This run uses the ASAP7 PDK with modified .lib files. The gates' delay, capacitance and power values were changed, so the results differ from those of the original ASAP7. The other PDK files (.lef, .gds, wire RC) are unchanged.

**src/rtl/bit_scan_iter.sv**
```systemverilog
// Set-bit iterator: captures an N-bit vector and emits the index of each set bit,
// one beat per cycle, in LSB-first or MSB-first order chosen per vector.
module bit_scan_iter #(
  parameter  int unsigned N = 32,
  parameter  int unsigned B = 4,
  localparam int unsigned M = $clog2(N)
) (
  input  logic         i_clk,
  input  logic         i_rst_n,
  input  logic         i_valid,
  output logic         o_ready,
  input  logic [N-1:0] i_data,
  input  logic         i_msb_first,
  output logic         o_valid,
  input  logic         i_ready,
  output logic [M-1:0] o_index,
  output logic         o_last,
  output logic         o_none
);

  if (N < 2 || (N & (N - 1)) != 0) begin : g_bad_n
    $error("bit_scan_iter: N must be a power of 2 and at least 2");
  end
  if (B != 2 && B != 4) begin : g_bad_b
    $error("bit_scan_iter: B must be 2 or 4");
  end

  // Detector tree geometry: L levels of B-way nodes over a zero-padded vector.
  localparam int unsigned LB = (B == 4) ? 2 : 1;
  localparam int unsigned L  = (M + LB - 1) / LB;
  localparam int unsigned IW = L * LB;
  localparam int unsigned NP = 1 << IW;

  typedef enum logic {
    S_IDLE,
    S_SCAN
  } state_e;

  state_e         state_q, state_d;
  logic [N-1:0]   rem_q, rem_d;
  logic           dir_q, dir_d;
  logic           none_q, none_d;
  logic [N-1:0]   data_rev;
  logic [M-1:0]   p;
  logic           fire_out;
  logic           capture;

  // Lowest set bit via a B-ary tree; each node forwards its lowest valid child.
  function automatic logic [M-1:0] lowest_set(input logic [N-1:0] vec);
    logic [NP-1:0] pad;
    logic          v  [NP];
    logic [IW-1:0] ix [NP];
    logic          nv;
    logic [IW-1:0] nix;
    pad = NP'(vec);
    for (int unsigned i = 0; i < NP; i++) begin
      v[i]  = pad[i];
      ix[i] = '0;
    end
    for (int unsigned l = 0; l < L; l++) begin
      for (int unsigned j = 0; j < (NP >> ((l + 1) * LB)); j++) begin
        nv  = 1'b0;
        nix = '0;
        for (int k = int'(B) - 1; k >= 0; k--) begin
          if (v[j * B + k]) begin
            nv  = 1'b1;
            nix = ix[j * B + k] | (IW'(k) << (l * LB));
          end
        end
        v[j]  = nv;
        ix[j] = nix;
      end
    end
    return M'(ix[0]);
  endfunction

  always_comb begin
    data_rev = '0;
    for (int unsigned i = 0; i < N; i++) begin
      data_rev[i] = i_data[N - 1 - i];
    end
  end

  assign p        = lowest_set(rem_q);
  assign o_valid  = (state_q == S_SCAN);
  assign o_index  = none_q ? '0 : (dir_q ? ~p : p);
  assign o_last   = none_q || ((rem_q & (rem_q - N'(1))) == '0);
  assign o_none   = none_q;
  assign fire_out = o_valid && i_ready;
  assign o_ready  = (state_q == S_IDLE) || (fire_out && o_last);
  assign capture  = i_valid && o_ready;

  // Next state: retire the current bit on a beat; a capture overrides everything.
  always_comb begin
    state_d = state_q;
    rem_d   = rem_q;
    dir_d   = dir_q;
    none_d  = none_q;
    if (fire_out) begin
      rem_d = rem_q & ~(N'(1) << p);
      if (o_last) begin
        state_d = S_IDLE;
        dir_d   = 1'b0;
        none_d  = 1'b0;
      end
    end
    if (capture) begin
      rem_d   = i_msb_first ? data_rev : i_data;
      dir_d   = i_msb_first;
      none_d  = (i_data == '0);
      state_d = S_SCAN;
    end
  end

  always_ff @(posedge i_clk or negedge i_rst_n) begin
    if (!i_rst_n) begin
      state_q <= S_IDLE;
      rem_q   <= '0;
      dir_q   <= 1'b0;
      none_q  <= 1'b0;
    end else begin
      state_q <= state_d;
      rem_q   <= rem_d;
      dir_q   <= dir_d;
      none_q  <= none_d;
    end
  end

endmodule
```
**config.mk**
```make
export PLATFORM = asap7
export DESIGN_NAME = bit_scan_iter
export DESIGN_NICKNAME = d
export VERILOG_FILES = /design/src/rtl/bit_scan_iter.sv
export SDC_FILE = /design/constraint.sdc
export NUM_CORES = 1
export LEC_CHECK = 0
export BUFFER_PORTS_ARGS = -buffer_cell BUFx2_ASAP7_75t_R
export CELL_PAD_IN_SITES_DETAIL_PLACEMENT = 1
export CELL_PAD_IN_SITES_GLOBAL_PLACEMENT = 2
export CORE_ASPECT_RATIO = 0.75
export CORE_MARGIN = 0.75
export CORE_UTILIZATION = 41
export CORNER = TC
export DETAILED_ROUTE_END_ITERATION = 10
export GPL_TIMING_DRIVEN = 0
export HOLD_SLACK_MARGIN = 3.0
export PLACE_DENSITY_LB_ADDON = 0.1
export SYNTH_ARGS = -nofsm -noshare
export SYNTH_HDL_FRONTEND = slang
export SYNTH_SLANG_ARGS = --single-unit
export TC_NLDM_LIB_FILES = /design/modified/asap7sc7p5t_AO_RVT_TT_nldm_211120.lib /design/modified/asap7sc7p5t_INVBUF_RVT_TT_nldm_220122.lib /design/modified/asap7sc7p5t_OA_RVT_TT_nldm_211120.lib /design/modified/asap7sc7p5t_SIMPLE_RVT_TT_nldm_211120.lib /design/modified/asap7sc7p5t_SEQ_RVT_TT_nldm_220123.lib
export TNS_END_PERCENT = 30
```
**constraint.sdc**
```tcl
# times in ps, capacitances in fF
create_clock -name i_clk -period 900 [get_ports i_clk]
set_input_delay 90 -clock i_clk [delete_from_list [all_inputs] [get_ports i_clk]]
set_output_delay 90 -clock i_clk [all_outputs]
set_load 3 [all_outputs]
```
**asap7_excerpts/config.mk**
```make
# From asap7/config.mk (excerpt)
# The design's config.mk overrides what is set with ?=.
export DONT_USE_CELLS          = *x1p*_ASAP7* *xp*_ASAP7*
export DONT_USE_CELLS          += SDF* ICG*
export PLACE_DENSITY ?= 0.60
export MIN_ROUTING_LAYER       ?= M2
export MIN_CLK_ROUTING_LAYER   ?= M4
export MAX_ROUTING_LAYER       ?= M7
```
**asap7_excerpts/tech.lef**
```lef
# From asap7/lef/asap7_tech_1x_201209.lef (excerpt)
LAYER M2
  TYPE ROUTING ;
  DIRECTION HORIZONTAL ;
  WIDTH 0.018 ;
  PITCH 0.045 0.036 ;
END M2
LAYER M3
  TYPE ROUTING ;
  DIRECTION VERTICAL ;
  PITCH 0.036 ;
  WIDTH 0.018 ;
END M3
LAYER M4
  TYPE ROUTING ;
  DIRECTION HORIZONTAL ;
  PITCH 0.048 ;
  WIDTH 0.024 ;
END M4
LAYER M5
  TYPE ROUTING ;
  DIRECTION VERTICAL ;
  PITCH 0.048 ;
  WIDTH 0.024 ;
END M5
LAYER M6
  TYPE ROUTING ;
  DIRECTION HORIZONTAL ;
  PITCH 0.064 ;
  WIDTH 0.032 ;
END M6
LAYER M7
  TYPE ROUTING ;
  DIRECTION VERTICAL ;
  PITCH 0.064 ;
  WIDTH 0.032 ;
  TYPE ROUTING ;
  DIRECTION VERTICAL ;
END M7
# From asap7/lef/asap7sc7p5t_28_R_1x_220121a.lef (excerpt)
SITE asap7sc7p5t
  CLASS CORE ;
  SIZE 0.054 BY 0.270 ;
END asap7sc7p5t
```
**asap7_excerpts/setRC.tcl**
```tcl
# From asap7/setRC.tcl (excerpt)
# Resistance in kohm and capacitance in fF, per um of wire. Final timing uses extracted values instead.
set_layer_rc -layer M2 -resistance 4.62311E-02 -capacitance 1.84542E-01
set_layer_rc -layer M3 -resistance 3.63251E-02 -capacitance 1.53955E-01
set_layer_rc -layer M4 -resistance 2.03083E-02 -capacitance 1.89434E-01
set_layer_rc -layer M5 -resistance 1.93005E-02 -capacitance 1.71593E-01
set_layer_rc -layer M6 -resistance 1.18619E-02 -capacitance 1.76146E-01
set_layer_rc -layer M7 -resistance 1.25311E-02 -capacitance 1.47030E-01
set_wire_rc -signal -resistance 3.23151E-02 -capacitance 1.73323E-01
set_wire_rc -clock -resistance 5.13971E-02 -capacitance 1.44549E-01
```
**asap7_excerpts/modified/cells.lib**
```liberty
/* modified .lib (not the original values) */
/* Excerpt of the modified library that the flow read. It holds, for a selection of cell families,
   the type with the most total area after synthesis. It also covers part of the worst setup path
   after layout. Delay tables are given for some arcs of that path, cut to the rows and columns near
   its slews and loads. The other tables are samples, cut to their first index points. Units and
   nominal conditions, the same in each file, are given once. Other cells, attributes and tables are
   omitted. */
/* /design/modified/asap7sc7p5t_AO_RVT_TT_nldm_211120.lib (modified) */
library (asap7sc7p5t_AO_RVT_TT_nldm_211120) {
  delay_model : table_lookup;
  capacitive_load_unit (1,ff);
  leakage_power_unit : "1pW";
  time_unit : "1ps";
  voltage_unit : "1V";
  input_threshold_pct_fall : 50;
  input_threshold_pct_rise : 50;
  nom_voltage : 0.7;
  output_threshold_pct_fall : 50;
  output_threshold_pct_rise : 50;
  slew_lower_threshold_pct_fall : 10;
  slew_lower_threshold_pct_rise : 10;
  slew_upper_threshold_pct_fall : 90;
  slew_upper_threshold_pct_rise : 90;
  lu_table_template (delay_template_7x7_x1) {
    variable_1 : input_net_transition;
    variable_2 : total_output_net_capacitance;
  }
  power_lut_template (power_template_7x7_x1) {
    variable_1 : input_transition_time;
    variable_2 : total_output_net_capacitance;
  }
  cell (AO21x1_ASAP7_75t_R) {
    area : 0.08748;
    leakage_power () {
      value : 264.506;
    }
    pin (Y) {
      direction : output;
      function : "(A1 * A2) + (B)";
      internal_power () {
        related_pin : "B";
        when : "(!A1 * !A2)";
        rise_power (power_template_7x7_x1) {
          index_1 ("5, 10, 20");
          index_2 ("0.72, 1.44, 2.88");
          values ( \
            "0.0950077, 0.0988184, 0.101938", \
            "0.0910973, 0.0946928, 0.0979273", \
            "0.0872658, 0.0902961, 0.0943779" \
          );
        }
      }
    }
    pin (A1) {
      direction : input;
      capacitance : 0.561585;
    }
    pin (A2) {
      direction : input;
      capacitance : 0.57572;
    }
    pin (B) {
      direction : input;
      capacitance : 0.576444;
    }
  }
  cell (AOI21x1_ASAP7_75t_R) {
    area : 0.11664;
    pin (Y) {
      direction : output;
      function : "(!A1 * !B) + (!A2 * !B)";
      timing () {
        related_pin : "A1";
        timing_sense : negative_unate;
        timing_type : combinational;
        cell_fall (delay_template_7x7_x1) {
          index_1 ("40, 80, 160");
          index_2 ("2.88, 5.76");
          values ( \
            "32.3228, 44.1557", \
            "42.1655, 58.1091", \
            "55.2579, 76.8757" \
          );
        }
      }
    }
    pin (A1) {
      direction : input;
      capacitance : 1.12365;
    }
    pin (A2) {
      direction : input;
      capacitance : 0.972922;
    }
    pin (B) {
      direction : input;
      capacitance : 1.14571;
    }
  }
}
/* /design/modified/asap7sc7p5t_INVBUF_RVT_TT_nldm_220122.lib (modified) */
library (asap7sc7p5t_INVBUF_RVT_TT_nldm_211120) {
  lu_table_template (delay_template_7x7_x1) {
    variable_1 : input_net_transition;
    variable_2 : total_output_net_capacitance;
  }
  cell (BUFx2_ASAP7_75t_R) {
    area : 0.0729;
    leakage_power () {
      value : 170.532;
    }
    pin (Y) {
      direction : output;
      function : "A";
      timing () {
        related_pin : "A";
        timing_sense : positive_unate;
        timing_type : combinational;
        cell_rise (delay_template_7x7_x1) {
          index_1 ("20, 40, 80");
          index_2 ("1.44, 2.88, 5.76, 11.52");
          values ( \
            "21.7635, 25.0047, 30.9044, 42.1791", \
            "27.0765, 30.4192, 36.3804, 47.7034", \
            "34.276, 37.7182, 43.7227, 55.1065" \
          );
        }
      }
    }
    pin (A) {
      direction : input;
      capacitance : 0.721277;
    }
  }
  cell (INVx1_ASAP7_75t_R) {
    area : 0.04374;
    leakage_power () {
      value : 106.41;
    }
    pin (Y) {
      direction : output;
      function : "!A";
    }
    pin (A) {
      direction : input;
      capacitance : 0.8617;
    }
  }
  cell (INVx3_ASAP7_75t_R) {
    area : 0.0729;
    pin (Y) {
      direction : output;
      function : "!A";
      timing () {
        related_pin : "A";
        timing_sense : negative_unate;
        timing_type : combinational;
        cell_rise (delay_template_7x7_x1) {
          index_1 ("40, 80");
          index_2 ("5.76, 11.52");
          values ( \
            "37.5911, 52.3279", \
            "51.046, 71.5175" \
          );
        }
      }
    }
    pin (A) {
      direction : input;
      capacitance : 2.45594;
    }
  }
}
/* /design/modified/asap7sc7p5t_OA_RVT_TT_nldm_211120.lib (modified) */
library (asap7sc7p5t_OA_RVT_TT_nldm_211120) {
  lu_table_template (delay_template_7x7_x1) {
    variable_1 : input_net_transition;
    variable_2 : total_output_net_capacitance;
  }
  cell (OAI22x1_ASAP7_75t_R) {
    area : 0.1458;
    leakage_power () {
      value : 378.28;
    }
    pin (Y) {
      direction : output;
      function : "(!A1 * !A2) + (!B1 * !B2)";
      timing () {
        related_pin : "A1";
        timing_sense : negative_unate;
        timing_type : combinational;
        cell_rise (delay_template_7x7_x1) {
          index_1 ("5, 10, 20");
          index_2 ("0.72, 1.44");
          values ( \
            "11.7695, 15.1387", \
            "13.1893, 16.5686", \
            "15.792, 19.48" \
          );
        }
      }
    }
    pin (A1) {
      direction : input;
      capacitance : 1.15589;
    }
    pin (A2) {
      direction : input;
      capacitance : 1.30486;
    }
    pin (B1) {
      direction : input;
      capacitance : 1.05705;
    }
    pin (B2) {
      direction : input;
      capacitance : 1.21153;
    }
  }
}
/* /design/modified/asap7sc7p5t_SIMPLE_RVT_TT_nldm_211120.lib (modified) */
library (asap7sc7p5t_SIMPLE_RVT_TT_nldm_211120) {
  lu_table_template (delay_template_7x7_x1) {
    variable_1 : input_net_transition;
    variable_2 : total_output_net_capacitance;
  }
  power_lut_template (power_template_7x7_x1) {
    variable_1 : input_transition_time;
    variable_2 : total_output_net_capacitance;
  }
  cell (AND2x2_ASAP7_75t_R) {
    area : 0.08748;
    leakage_power () {
      value : 197.718;
    }
    pin (Y) {
      direction : output;
      function : "(A * B)";
      internal_power () {
        related_pin : "B";
        rise_power (power_template_7x7_x1) {
          index_1 ("5, 10, 20");
          index_2 ("1.44, 2.88");
          values ( \
            "0.236381, 0.247082", \
            "0.231815, 0.242399", \
            "0.223591, 0.229734" \
          );
        }
      }
    }
    pin (A) {
      direction : input;
      capacitance : 0.492993;
    }
    pin (B) {
      direction : input;
      capacitance : 0.536848;
    }
  }
  cell (AND3x1_ASAP7_75t_R) {
    area : 0.08748;
    pin (Y) {
      direction : output;
      function : "(A * B * C)";
      timing () {
        related_pin : "B";
        timing_sense : positive_unate;
        timing_type : combinational;
        cell_rise (delay_template_7x7_x1) {
          index_1 ("40, 80, 160");
          index_2 ("2.88, 5.76, 11.52");
          values ( \
            "64.2153, 82.9946, 119.149", \
            "73.6727, 92.7346, 129.256", \
            "86.779, 105.964, 142.586" \
          );
        }
      }
    }
    pin (A) {
      direction : input;
      capacitance : 0.60155;
    }
    pin (B) {
      direction : input;
      capacitance : 0.564075;
    }
    pin (C) {
      direction : input;
      capacitance : 0.563336;
    }
  }
  cell (AND4x1_ASAP7_75t_R) {
    area : 0.10206;
    pin (Y) {
      direction : output;
      function : "(A * B * C * D)";
      timing () {
        related_pin : "C";
        timing_sense : positive_unate;
        timing_type : combinational;
        cell_rise (delay_template_7x7_x1) {
          index_1 ("10, 20, 40");
          index_2 ("1.44, 2.88");
          values ( \
            "54.191, 65.2215", \
            "57.0688, 68.0884", \
            "62.4108, 73.4867" \
          );
        }
      }
    }
    pin (A) {
      direction : input;
      capacitance : 0.606512;
    }
    pin (B) {
      direction : input;
      capacitance : 0.563571;
    }
    pin (C) {
      direction : input;
      capacitance : 0.56029;
    }
    pin (D) {
      direction : input;
      capacitance : 0.579135;
    }
  }
  cell (AND4x2_ASAP7_75t_R) {
    area : 0.11664;
    pin (Y) {
      direction : output;
      function : "(A * B * C * D)";
      timing () {
        related_pin : "B";
        timing_sense : positive_unate;
        timing_type : combinational;
        cell_rise (delay_template_7x7_x1) {
          index_1 ("80, 160");
          index_2 ("5.76, 11.52, 23.04");
          values ( \
            "98.8265, 119.687, 157.353", \
            "116.982, 138.076, 175.818" \
          );
        }
      }
    }
    pin (A) {
      direction : input;
      capacitance : 0.605984;
    }
    pin (B) {
      direction : input;
      capacitance : 0.562178;
    }
    pin (C) {
      direction : input;
      capacitance : 0.559657;
    }
    pin (D) {
      direction : input;
      capacitance : 0.577132;
    }
  }
  cell (MAJx2_ASAP7_75t_R) {
    area : 0.13122;
    leakage_power () {
      value : 220.238;
    }
    pin (Y) {
      direction : output;
      function : "(A * B) + (A * C) + (B * C)";
      timing () {
        related_pin : "A";
        timing_sense : positive_unate;
        timing_type : combinational;
        cell_rise (delay_template_7x7_x1) {
          index_1 ("5, 10, 20");
          index_2 ("1.44, 2.88");
          values ( \
            "22.8968, 26.9598", \
            "24.4554, 28.5103", \
            "27.8732, 31.9122" \
          );
        }
      }
    }
    pin (A) {
      direction : input;
      capacitance : 0.842641;
    }
    pin (B) {
      direction : input;
      capacitance : 1.59007;
    }
    pin (C) {
      direction : input;
      capacitance : 1.3522;
    }
  }
  cell (NAND2x1_ASAP7_75t_R) {
    area : 0.08748;
    leakage_power () {
      value : 210.754;
    }
    pin (Y) {
      direction : output;
      function : "(!A) + (!B)";
      timing () {
        related_pin : "A";
        timing_sense : negative_unate;
        timing_type : combinational;
        cell_rise (delay_template_7x7_x1) {
          index_1 ("5, 10, 20");
          index_2 ("0.72, 1.44, 2.88");
          values ( \
            "16.292, 20.9458, 30.0228", \
            "18.9852, 23.7918, 32.8384", \
            "24.7286, 29.4446, 38.6033" \
          );
        }
      }
    }
    pin (A) {
      direction : input;
      capacitance : 1.11891;
    }
    pin (B) {
      direction : input;
      capacitance : 1.11907;
    }
  }
  cell (NOR2x1_ASAP7_75t_R) {
    area : 0.08748;
    leakage_power () {
      value : 97.6547;
    }
    pin (Y) {
      direction : output;
      function : "(!A * !B)";
      timing () {
        related_pin : "A";
        timing_sense : negative_unate;
        timing_type : combinational;
        cell_rise (delay_template_7x7_x1) {
          index_1 ("5, 10");
          index_2 ("0.72, 1.44");
          values ( \
            "13.3894, 17.437", \
            "15.5586, 19.6382" \
          );
        }
      }
    }
    pin (A) {
      direction : input;
      capacitance : 1.45197;
    }
    pin (B) {
      direction : input;
      capacitance : 1.47491;
    }
  }
  cell (OR4x1_ASAP7_75t_R) {
    area : 0.10206;
    leakage_power () {
      value : 106.592;
    }
    pin (Y) {
      direction : output;
      function : "(A) + (B) + (C) + (D)";
      timing () {
        related_pin : "A";
        timing_sense : positive_unate;
        timing_type : combinational;
        cell_rise (delay_template_7x7_x1) {
          index_1 ("5, 10, 20");
          index_2 ("0.72, 1.44, 2.88");
          values ( \
            "16.8706, 20.7028, 27.9815", \
            "18.9892, 22.8032, 30.0888", \
            "22.6329, 26.4491, 33.7441" \
          );
        }
      }
    }
    pin (A) {
      direction : input;
      capacitance : 0.751181;
    }
    pin (B) {
      direction : input;
      capacitance : 0.695337;
    }
    pin (C) {
      direction : input;
      capacitance : 0.690199;
    }
    pin (D) {
      direction : input;
      capacitance : 0.714712;
    }
  }
  cell (TIEHIx1_ASAP7_75t_R) {
    area : 0.04374;
    leakage_power () {
      value : 0.990821;
    }
    pin (H) {
      direction : output;
      function : "1";
    }
  }
  cell (XNOR2x2_ASAP7_75t_R) {
    area : 0.16038;
    leakage_power () {
      value : 432.863;
    }
    pin (Y) {
      direction : output;
      function : "(A * B) + (!A * !B)";
      timing () {
        related_pin : "A";
        timing_sense : positive_unate;
        timing_type : combinational;
        when : "B";
        cell_rise (delay_template_7x7_x1) {
          index_1 ("5, 10");
          index_2 ("1.44, 2.88");
          values ( \
            "21.0035, 24.5481", \
            "22.1109, 25.655" \
          );
        }
      }
    }
    pin (A) {
      direction : input;
      capacitance : 1.23527;
    }
    pin (B) {
      direction : input;
      capacitance : 1.19424;
    }
  }
}
/* /design/modified/asap7sc7p5t_SEQ_RVT_TT_nldm_220123.lib (modified) */
library (asap7sc7p5t_SEQ_RVT_TT_nldm_220123) {
  lu_table_template (delay_template_7x7) {
    variable_1 : input_net_transition;
    variable_2 : total_output_net_capacitance;
  }
  power_lut_template (passive_power_template_7x1) {
    variable_1 : input_transition_time;
  }
  cell (DFFASRHQNx1_ASAP7_75t_R) {
    area : 0.37908;
    leakage_power () {
      value : 548.255;
    }
    pin (QN) {
      direction : output;
      function : "IQN";
      timing () {
        related_pin : "CLK";
        timing_sense : non_unate;
        timing_type : rising_edge;
        cell_rise (delay_template_7x7) {
          index_1 ("20, 40");
          index_2 ("5.76, 11.52, 23.04");
          values ( \
            "95.9846, 123.685, 175.951", \
            "102.344, 130.017, 182.462" \
          );
        }
      }
    }
    pin (CLK) {
      direction : input;
      capacitance : 0.45827;
      internal_power () {
        when : "(!D * !RESETN * !SETN * !QN)";
        rise_power (passive_power_template_7x1) {
          index_1 ("5, 10, 20");
          values ( \
            "0.331097, 0.327494, 0.321443" \
          );
        }
      }
    }
    pin (D) {
      direction : input;
      capacitance : 0.556062;
    }
    pin (RESETN) {
      direction : input;
      capacitance : 0.732392;
    }
    pin (SETN) {
      direction : input;
      capacitance : 1.06866;
    }
    ff (IQN,IQNN) {
      clear : "!SETN";
      clocked_on : "CLK";
      next_state : "!D";
      preset : "!RESETN";
    }
  }
}
```
Results with the modified .lib:
# Yosys cells after proc, flatten, opt, wreduce, memory -nomap -nowiden
# Cells that the tools add are included.
dict set report word_totals {
  mem_count 0
  word_cells 113
  ff_bits 35
  latchBits 0
  out_inout_bits 9
  mem_bits_ro 0
  in_bits 37
  ramBits 0
}
dict set report op_classes {
  n_bitwise 5
  n_eq_ne 0
  n_lt_le_gt_ge 0
  add_sub_neg 1
  shifts 1
  n_div 0
  multipliers 0
  muxes 92
  n_reduce_logical 10
}
# op count
set ops {}
lappend ops {{two-way mux 5 bit} 20}
lappend ops {{two-way mux 32 bit} 3}
lappend ops {{AND 32 bit} 2}
lappend ops {{logical NOT 32 bit} 2}
lappend ops {{two-way mux 1 bit} 45}
lappend ops {{two-way mux 4 bit} 10}
lappend ops {{NOT 32 bit} 1}
lappend ops {{<< shifter 1 x 5 -> 32 bit, first input constant} 1}
lappend ops {{subtractor 32 x 1 -> 32 bit, second input constant} 1}
lappend ops {{two-way mux 2 bit} 11}
lappend ops {{two-way mux 3 bit} 3}
lappend ops {{NOT 5 bit} 1}
lappend ops {{nonzero test 2 bit} 2}
lappend ops {{logical AND 1 bit} 3}
lappend ops {{logical OR 1 bit} 2}
lappend ops {{AND reduction 2 bit} 1}
lappend ops {{NOT 1 bit} 1}

# Longest topological paths before layout
dict set report depth {
  depth_word 15
  depth_mapped 13
  mapped_depth_nobuf 9
}

# Worst setup path after synthesis
# OpenSTA, ideal clock, no wires.
dict set report synth_path {
  path_kind {register to output}
  startpoint {reg rem_q[10]}
  endpoint {out o_ready}
  n_path_buf 1
  t_arrival_ps 543.3
  stages_incl_launch_ff 9
  required_time_ps 810.0
  path_slack_ps 266.7
  cell_sequence {DFFASRHQNx1 > AND4x1 > AND5x2 > AND5x2 > OA211x2 > AND4x1 > AOI21x1 > INVx3 > BUFx2}
}
dict set report synth_via {
  elab_chain_cells 6
}
# element line
set synth_rtl {}
lappend synth_rtl {{start: declaration} 40} ;# logic [N-1:0] rem_q, rem_d;
lappend synth_rtl {{start signal: assignment} 123} ;# rem_q <= rem_d;
lappend synth_rtl {{subtractor 32 x 1 -> 32 bit} 87} ;# assign o_last = none_q || ((rem_q & (rem_q - N'(1))) == '0);
lappend synth_rtl {{AND 32 bit *} 87}
lappend synth_rtl {{logical NOT 32 bit *} 87}
lappend synth_rtl {{logical OR 1 bit *} 87}
lappend synth_rtl {{logical AND 1 bit *} 90} ;# assign o_ready = (state_q == S_IDLE) || (fire_out && o_last);
lappend synth_rtl {{logical OR 1 bit *} 90}
lappend synth_rtl {{end: declaration} 11} ;# output logic o_ready,
# Mark *: on every way between the ends. The rest lies on a longest branch, timed or not.

# Worst setup path in the final report
dict set report layout_path {
  startpoint {reg rem_q[2]}
  endpoint {out o_ready}
}
# The elaborated chain is that of the path after synthesis.

# The excerpt's cells in the synthesized netlist
# cell count area_um2
set synth_cells_by_type {}
lappend synth_cells_by_type {DFFASRHQNx1 35 13.268}
lappend synth_cells_by_type {AO21x1 59 5.161}
lappend synth_cells_by_type {AND2x2 40 3.499}
lappend synth_cells_by_type {AND3x1 31 2.712}
lappend synth_cells_by_type {AND4x1 25 2.552}
lappend synth_cells_by_type {NAND2x1 20 1.750}
lappend synth_cells_by_type {BUFx2 23 1.677}
lappend synth_cells_by_type {OAI22x1 11 1.604}
lappend synth_cells_by_type {INVx1 35 1.531}
lappend synth_cells_by_type {AOI21x1 11 1.283}
lappend synth_cells_by_type {NOR2x1 11 0.962}
lappend synth_cells_by_type {XNOR2x2 5 0.802}
lappend synth_cells_by_type {OR4x1 5 0.510}
lappend synth_cells_by_type {MAJx2 2 0.262}
lappend synth_cells_by_type {AND4x2 1 0.117}
lappend synth_cells_by_type {INVx3 1 0.073}
lappend synth_cells_by_type {TIEHIx1 1 0.044}
lappend synth_cells_by_type {{other types (19)} 96 12.437}
lappend synth_cells_by_type {{all cells} 412 50.243}

# Worst setup path after layout, arc by arc
# Loads are pin plus wire capacitance. Wire resistance can move a delay away from a plain table lookup.
dict set report layout_path_start {
  path_kind {register to output}
  launch_clk_at_ps 56.9
}
# cell arc edges input_wire_delay_ps input_slew_ps load_cap_fF cell_delay_ps out_arrival_ps
set layout_path_arcs {}
lappend layout_path_arcs {DFFASRHQNx1 {CLK to QN} {rise to rise} 0.0 23.0 6.65 100.8 157.7}
lappend layout_path_arcs {AND4x2 {B to Y} {rise to rise} 1.0 82.9 6.02 100.0 258.8}
lappend layout_path_arcs {AND3x1 {B to Y} {rise to rise} 0.9 61.2 6.05 89.6 349.3}
lappend layout_path_arcs {AO21x1 {A2 to Y} {rise to rise} 0.9 95.5 2.27 50.4 400.6}
lappend layout_path_arcs {AND5x1 {B to Y} {rise to rise} 0.2 33.4 0.82 68.5 469.3}
lappend layout_path_arcs {AND4x1 {C to Y} {rise to rise} 0.1 27.5 2.64 68.1 537.5}
lappend layout_path_arcs {AOI21x1 {A1 to Y} {rise to fall} 0.4 49.9 4.29 40.8 578.7}
lappend layout_path_arcs {INVx3 {A to Y} {fall to rise} 0.6 51.9 7.89 47.2 626.4}
lappend layout_path_arcs {BUFx2 {A to Y} {rise to rise} 0.8 59.1 7.47 42.4 669.6}
lappend layout_path_arcs {BUFx2 {A to Y} {rise to rise} 2.0 39.0 3.14 30.6 702.2}
dict set report layout_capture {
  t_arrival_ps 702.5
  required_time_ps 810.0
  path_slack_ps 107.5
}

Results with the modified .lib:
==> metrics <==
post-route setup TNS=0 ps; vias in the first global route=4215; number of DRC markers in iteration 0=162; port bufs=45; Yosys cell types=36; Final Non-Filler Cells=569; largest net degree at the start of global routing=36; post-route clock period utilization=88.1%; Synth area leaders=DFFASRHQNx1 26%, AO21x1 10%, AND2x2 7.0%, AND3x1 5.4%, AND4x1 5.1%; min-delay worst type=in2async; Detailed Routing Iterations Pass 1=4; Clock Tree Root=BUFx4; crit path DAT=702 ps; Die Y-Extent=11.1 microns; Core Region=120 sq um; list of most frequent post-synthesis cells=59 x AO21x1, 40 x AND2x2, 35 x DFFASRHQNx1, 35 x INVx1, 31 x AND3x1; CP Launch Type=flop; vias per inst=8.18; CTS sink cnt=35; global-route wire length before repair=around 2300 microns; fill cell count=873; CTS Buf Count=5; dominant synthesized flop cell=DFFASRHQNx1; Post-Route WL=roughly 1500 microns; nets=between 500 and 600; Multi-input gate area=32.8 sq um; Worst Tran Pin Value=167 ps; PwrDens=between 10000 and 15000 mW/mm^2; htree depth=2; CTS Buffer Depth=2; number of synthesized register bits=35; Worst Setup Path Type=reg2out; Leak Pwr=a little over 80 nW; slowest CP cell=DFFASRHQNx1; post_cts resized=0; Slew headroom=a little under half; Crit. End Element=output port; Final Max Slew Viols=0; Peak VDD IR=about 3600 uV; RSZ-0062 raised after global routing=no; io pins=46; cell area after synthesis=50.2 sq um; Residual DRC=0; placed insts=561; register area=13.3 sq um; CTS tree=done; YS warnings=1; Post-CTS Setup Repair Bufs=0; critical path required time=810 ps; hold_buf cts=0; fraction of layout cells with a size suffix above 1=36.1%; most frequent cell after synthesis=AO21x1; total die area=158 sq um; Hold Slack=51.4 ps; CP Max Fanout=10; Most Frequent Cell on Critical Path=BUFx2; status=finished clean; Hold Fails Final Rpt=0; hpwl dp=1200 microns; max frequency=roughly 1300 MHz; Antenna diodes=0; Starting Density=41.7%; min cycle time layout=792 ps; final-report setup violation count=0; cell count after synthesis=412; clock-pin transition on the worst setup and hold timing paths=23 ps; Via Count=about 4700; clock skew=4.96 ps; Antenna Nets Post-Route=0; max-capacitance violation count=0; post-synth top area share=26.4%; Cell Rows=35; total congestion overflow=0; WP buf/inv=3; total track usage=11.7%; register area share after synthesis=26.4%; routability congestion estimate=0.614; delay-heaviest family, CP=simple AND/OR/NAND/NOR gates; drt wl/cell=around 2.7 microns; slowest stage delay, CP=101 ps; Clk Latency, worst-skew pair=59 ps; syn avg cell area=0.122 sq um; ys async rst share=100%; Die Wd=about 14 microns; Area growth syn-to-layout=15.1%; area leader, netlist=DFFASRHQNx1; cell chain of the critical path=AND4x2 -> AND3x1 -> AO21x1 -> AND5x1 -> AND4x1 -> AOI21x1 -> INVx3 -> BUFx2 -> BUFx2
## layer usage
layer  GRT usage (%)  up-vias  wire length (microns)
M7                 0        -                      0
M6                 0        0                      0
M5              2.06        0                     32
M4              2.08       41                    166
M3              21.8      315                    679
M2              30.8     2628                    652
M1                 -     1671                      -
## cells by family after synthesis
kind of cell | Yosys count | share of synthesized area [%]
buffers and inverters | 68 | 8.27
AO/OA/AOI/OAI | 152 | 34.4
XOR/XNOR | 5 | 1.60
adder cells (fa/ha/maj) | 2 | 0.522
flip-flops | 35 | 26.4
other | 1 | 0.0871
AND/OR/NAND/NOR | 149 | 28.7
## cells in the final DEF, fill, tap and decap left out, drive strengths merged, types with 13 or more instances in the layout
cell type | Yosys | routed
AO221 | 14 | 14
OA211 | 13 | 13
DFFASRHQN | 35 | 35
AND4 | 26 | 26
AND3 | 31 | 31
TIEHI | 1 | 35
INV | 36 | 37
NAND2 | 21 | 21
BUF | 32 | 84
OA21 | 13 | 13
AND2 | 40 | 40
AO21 | 59 | 59
## area by class of cell
class	instances	area share [%]
tie	35	2.65
timing repair buffer	45	5.67
clock inverter	1	0.126
inverter	36	2.77
tap	70	3.53
clock buffer	7	1.21
multi-input combinational	308	56.7
sequential	35	22.9
buffer	32	4.41
## worst paths after layout
path,cells past startpoint,end,startpoint,slack (ps)
max in group asynchronous,1,rem_q[15],i_rst_n,812
worst max-delay path,9,o_ready,rem_q[2],108
worst min-delay path,1,rem_q[13],i_rst_n,51
min in group i_clk,3,rem_q[15],i_data[15],67
worst max register to register,10,rem_q[26],rem_q[2],183
worst min register to register,1,rem_q[28],rem_q[28],85
## metrics by stage
stage,setup WS [ps],total power (W),cell area (sq um),util (%)
CTS,121,0.000615,57.8,48.0
floorplan,267,0.000486,51.7,-
finish,108,0.000618,57.8,48.0
global placement,189,0.000575,57.1,47.4
global route,98.8,0.000635,57.8,48.0
detailed placement,190,0.000575,57.1,47.4
## worst register-to-register path, delay by kind of cell (launching register included)
kind	cells	stage delay, ps
buffers and inverters	2	85
AOI/OAI and AO/OA	3	130
DFF	1	101
and+or+nand+nor	5	381
## registers in the layout (all words and copies together) (netlist names)
register  cells
o_valid       1
rem_q        32
o_none        1
dir_q         1
## report_power, final
| part | internal, W | switching [W] |
|---|---|---|
| sequential | 0.0000662 | 0.0000257 |
| clock | 0.0000207 | 0.0000179 |
| combinational | 0.000258 | 0.000230 |
| total | 0.000344 | 0.000273 |
No activity file was read; power rests on OpenSTA's default activity.
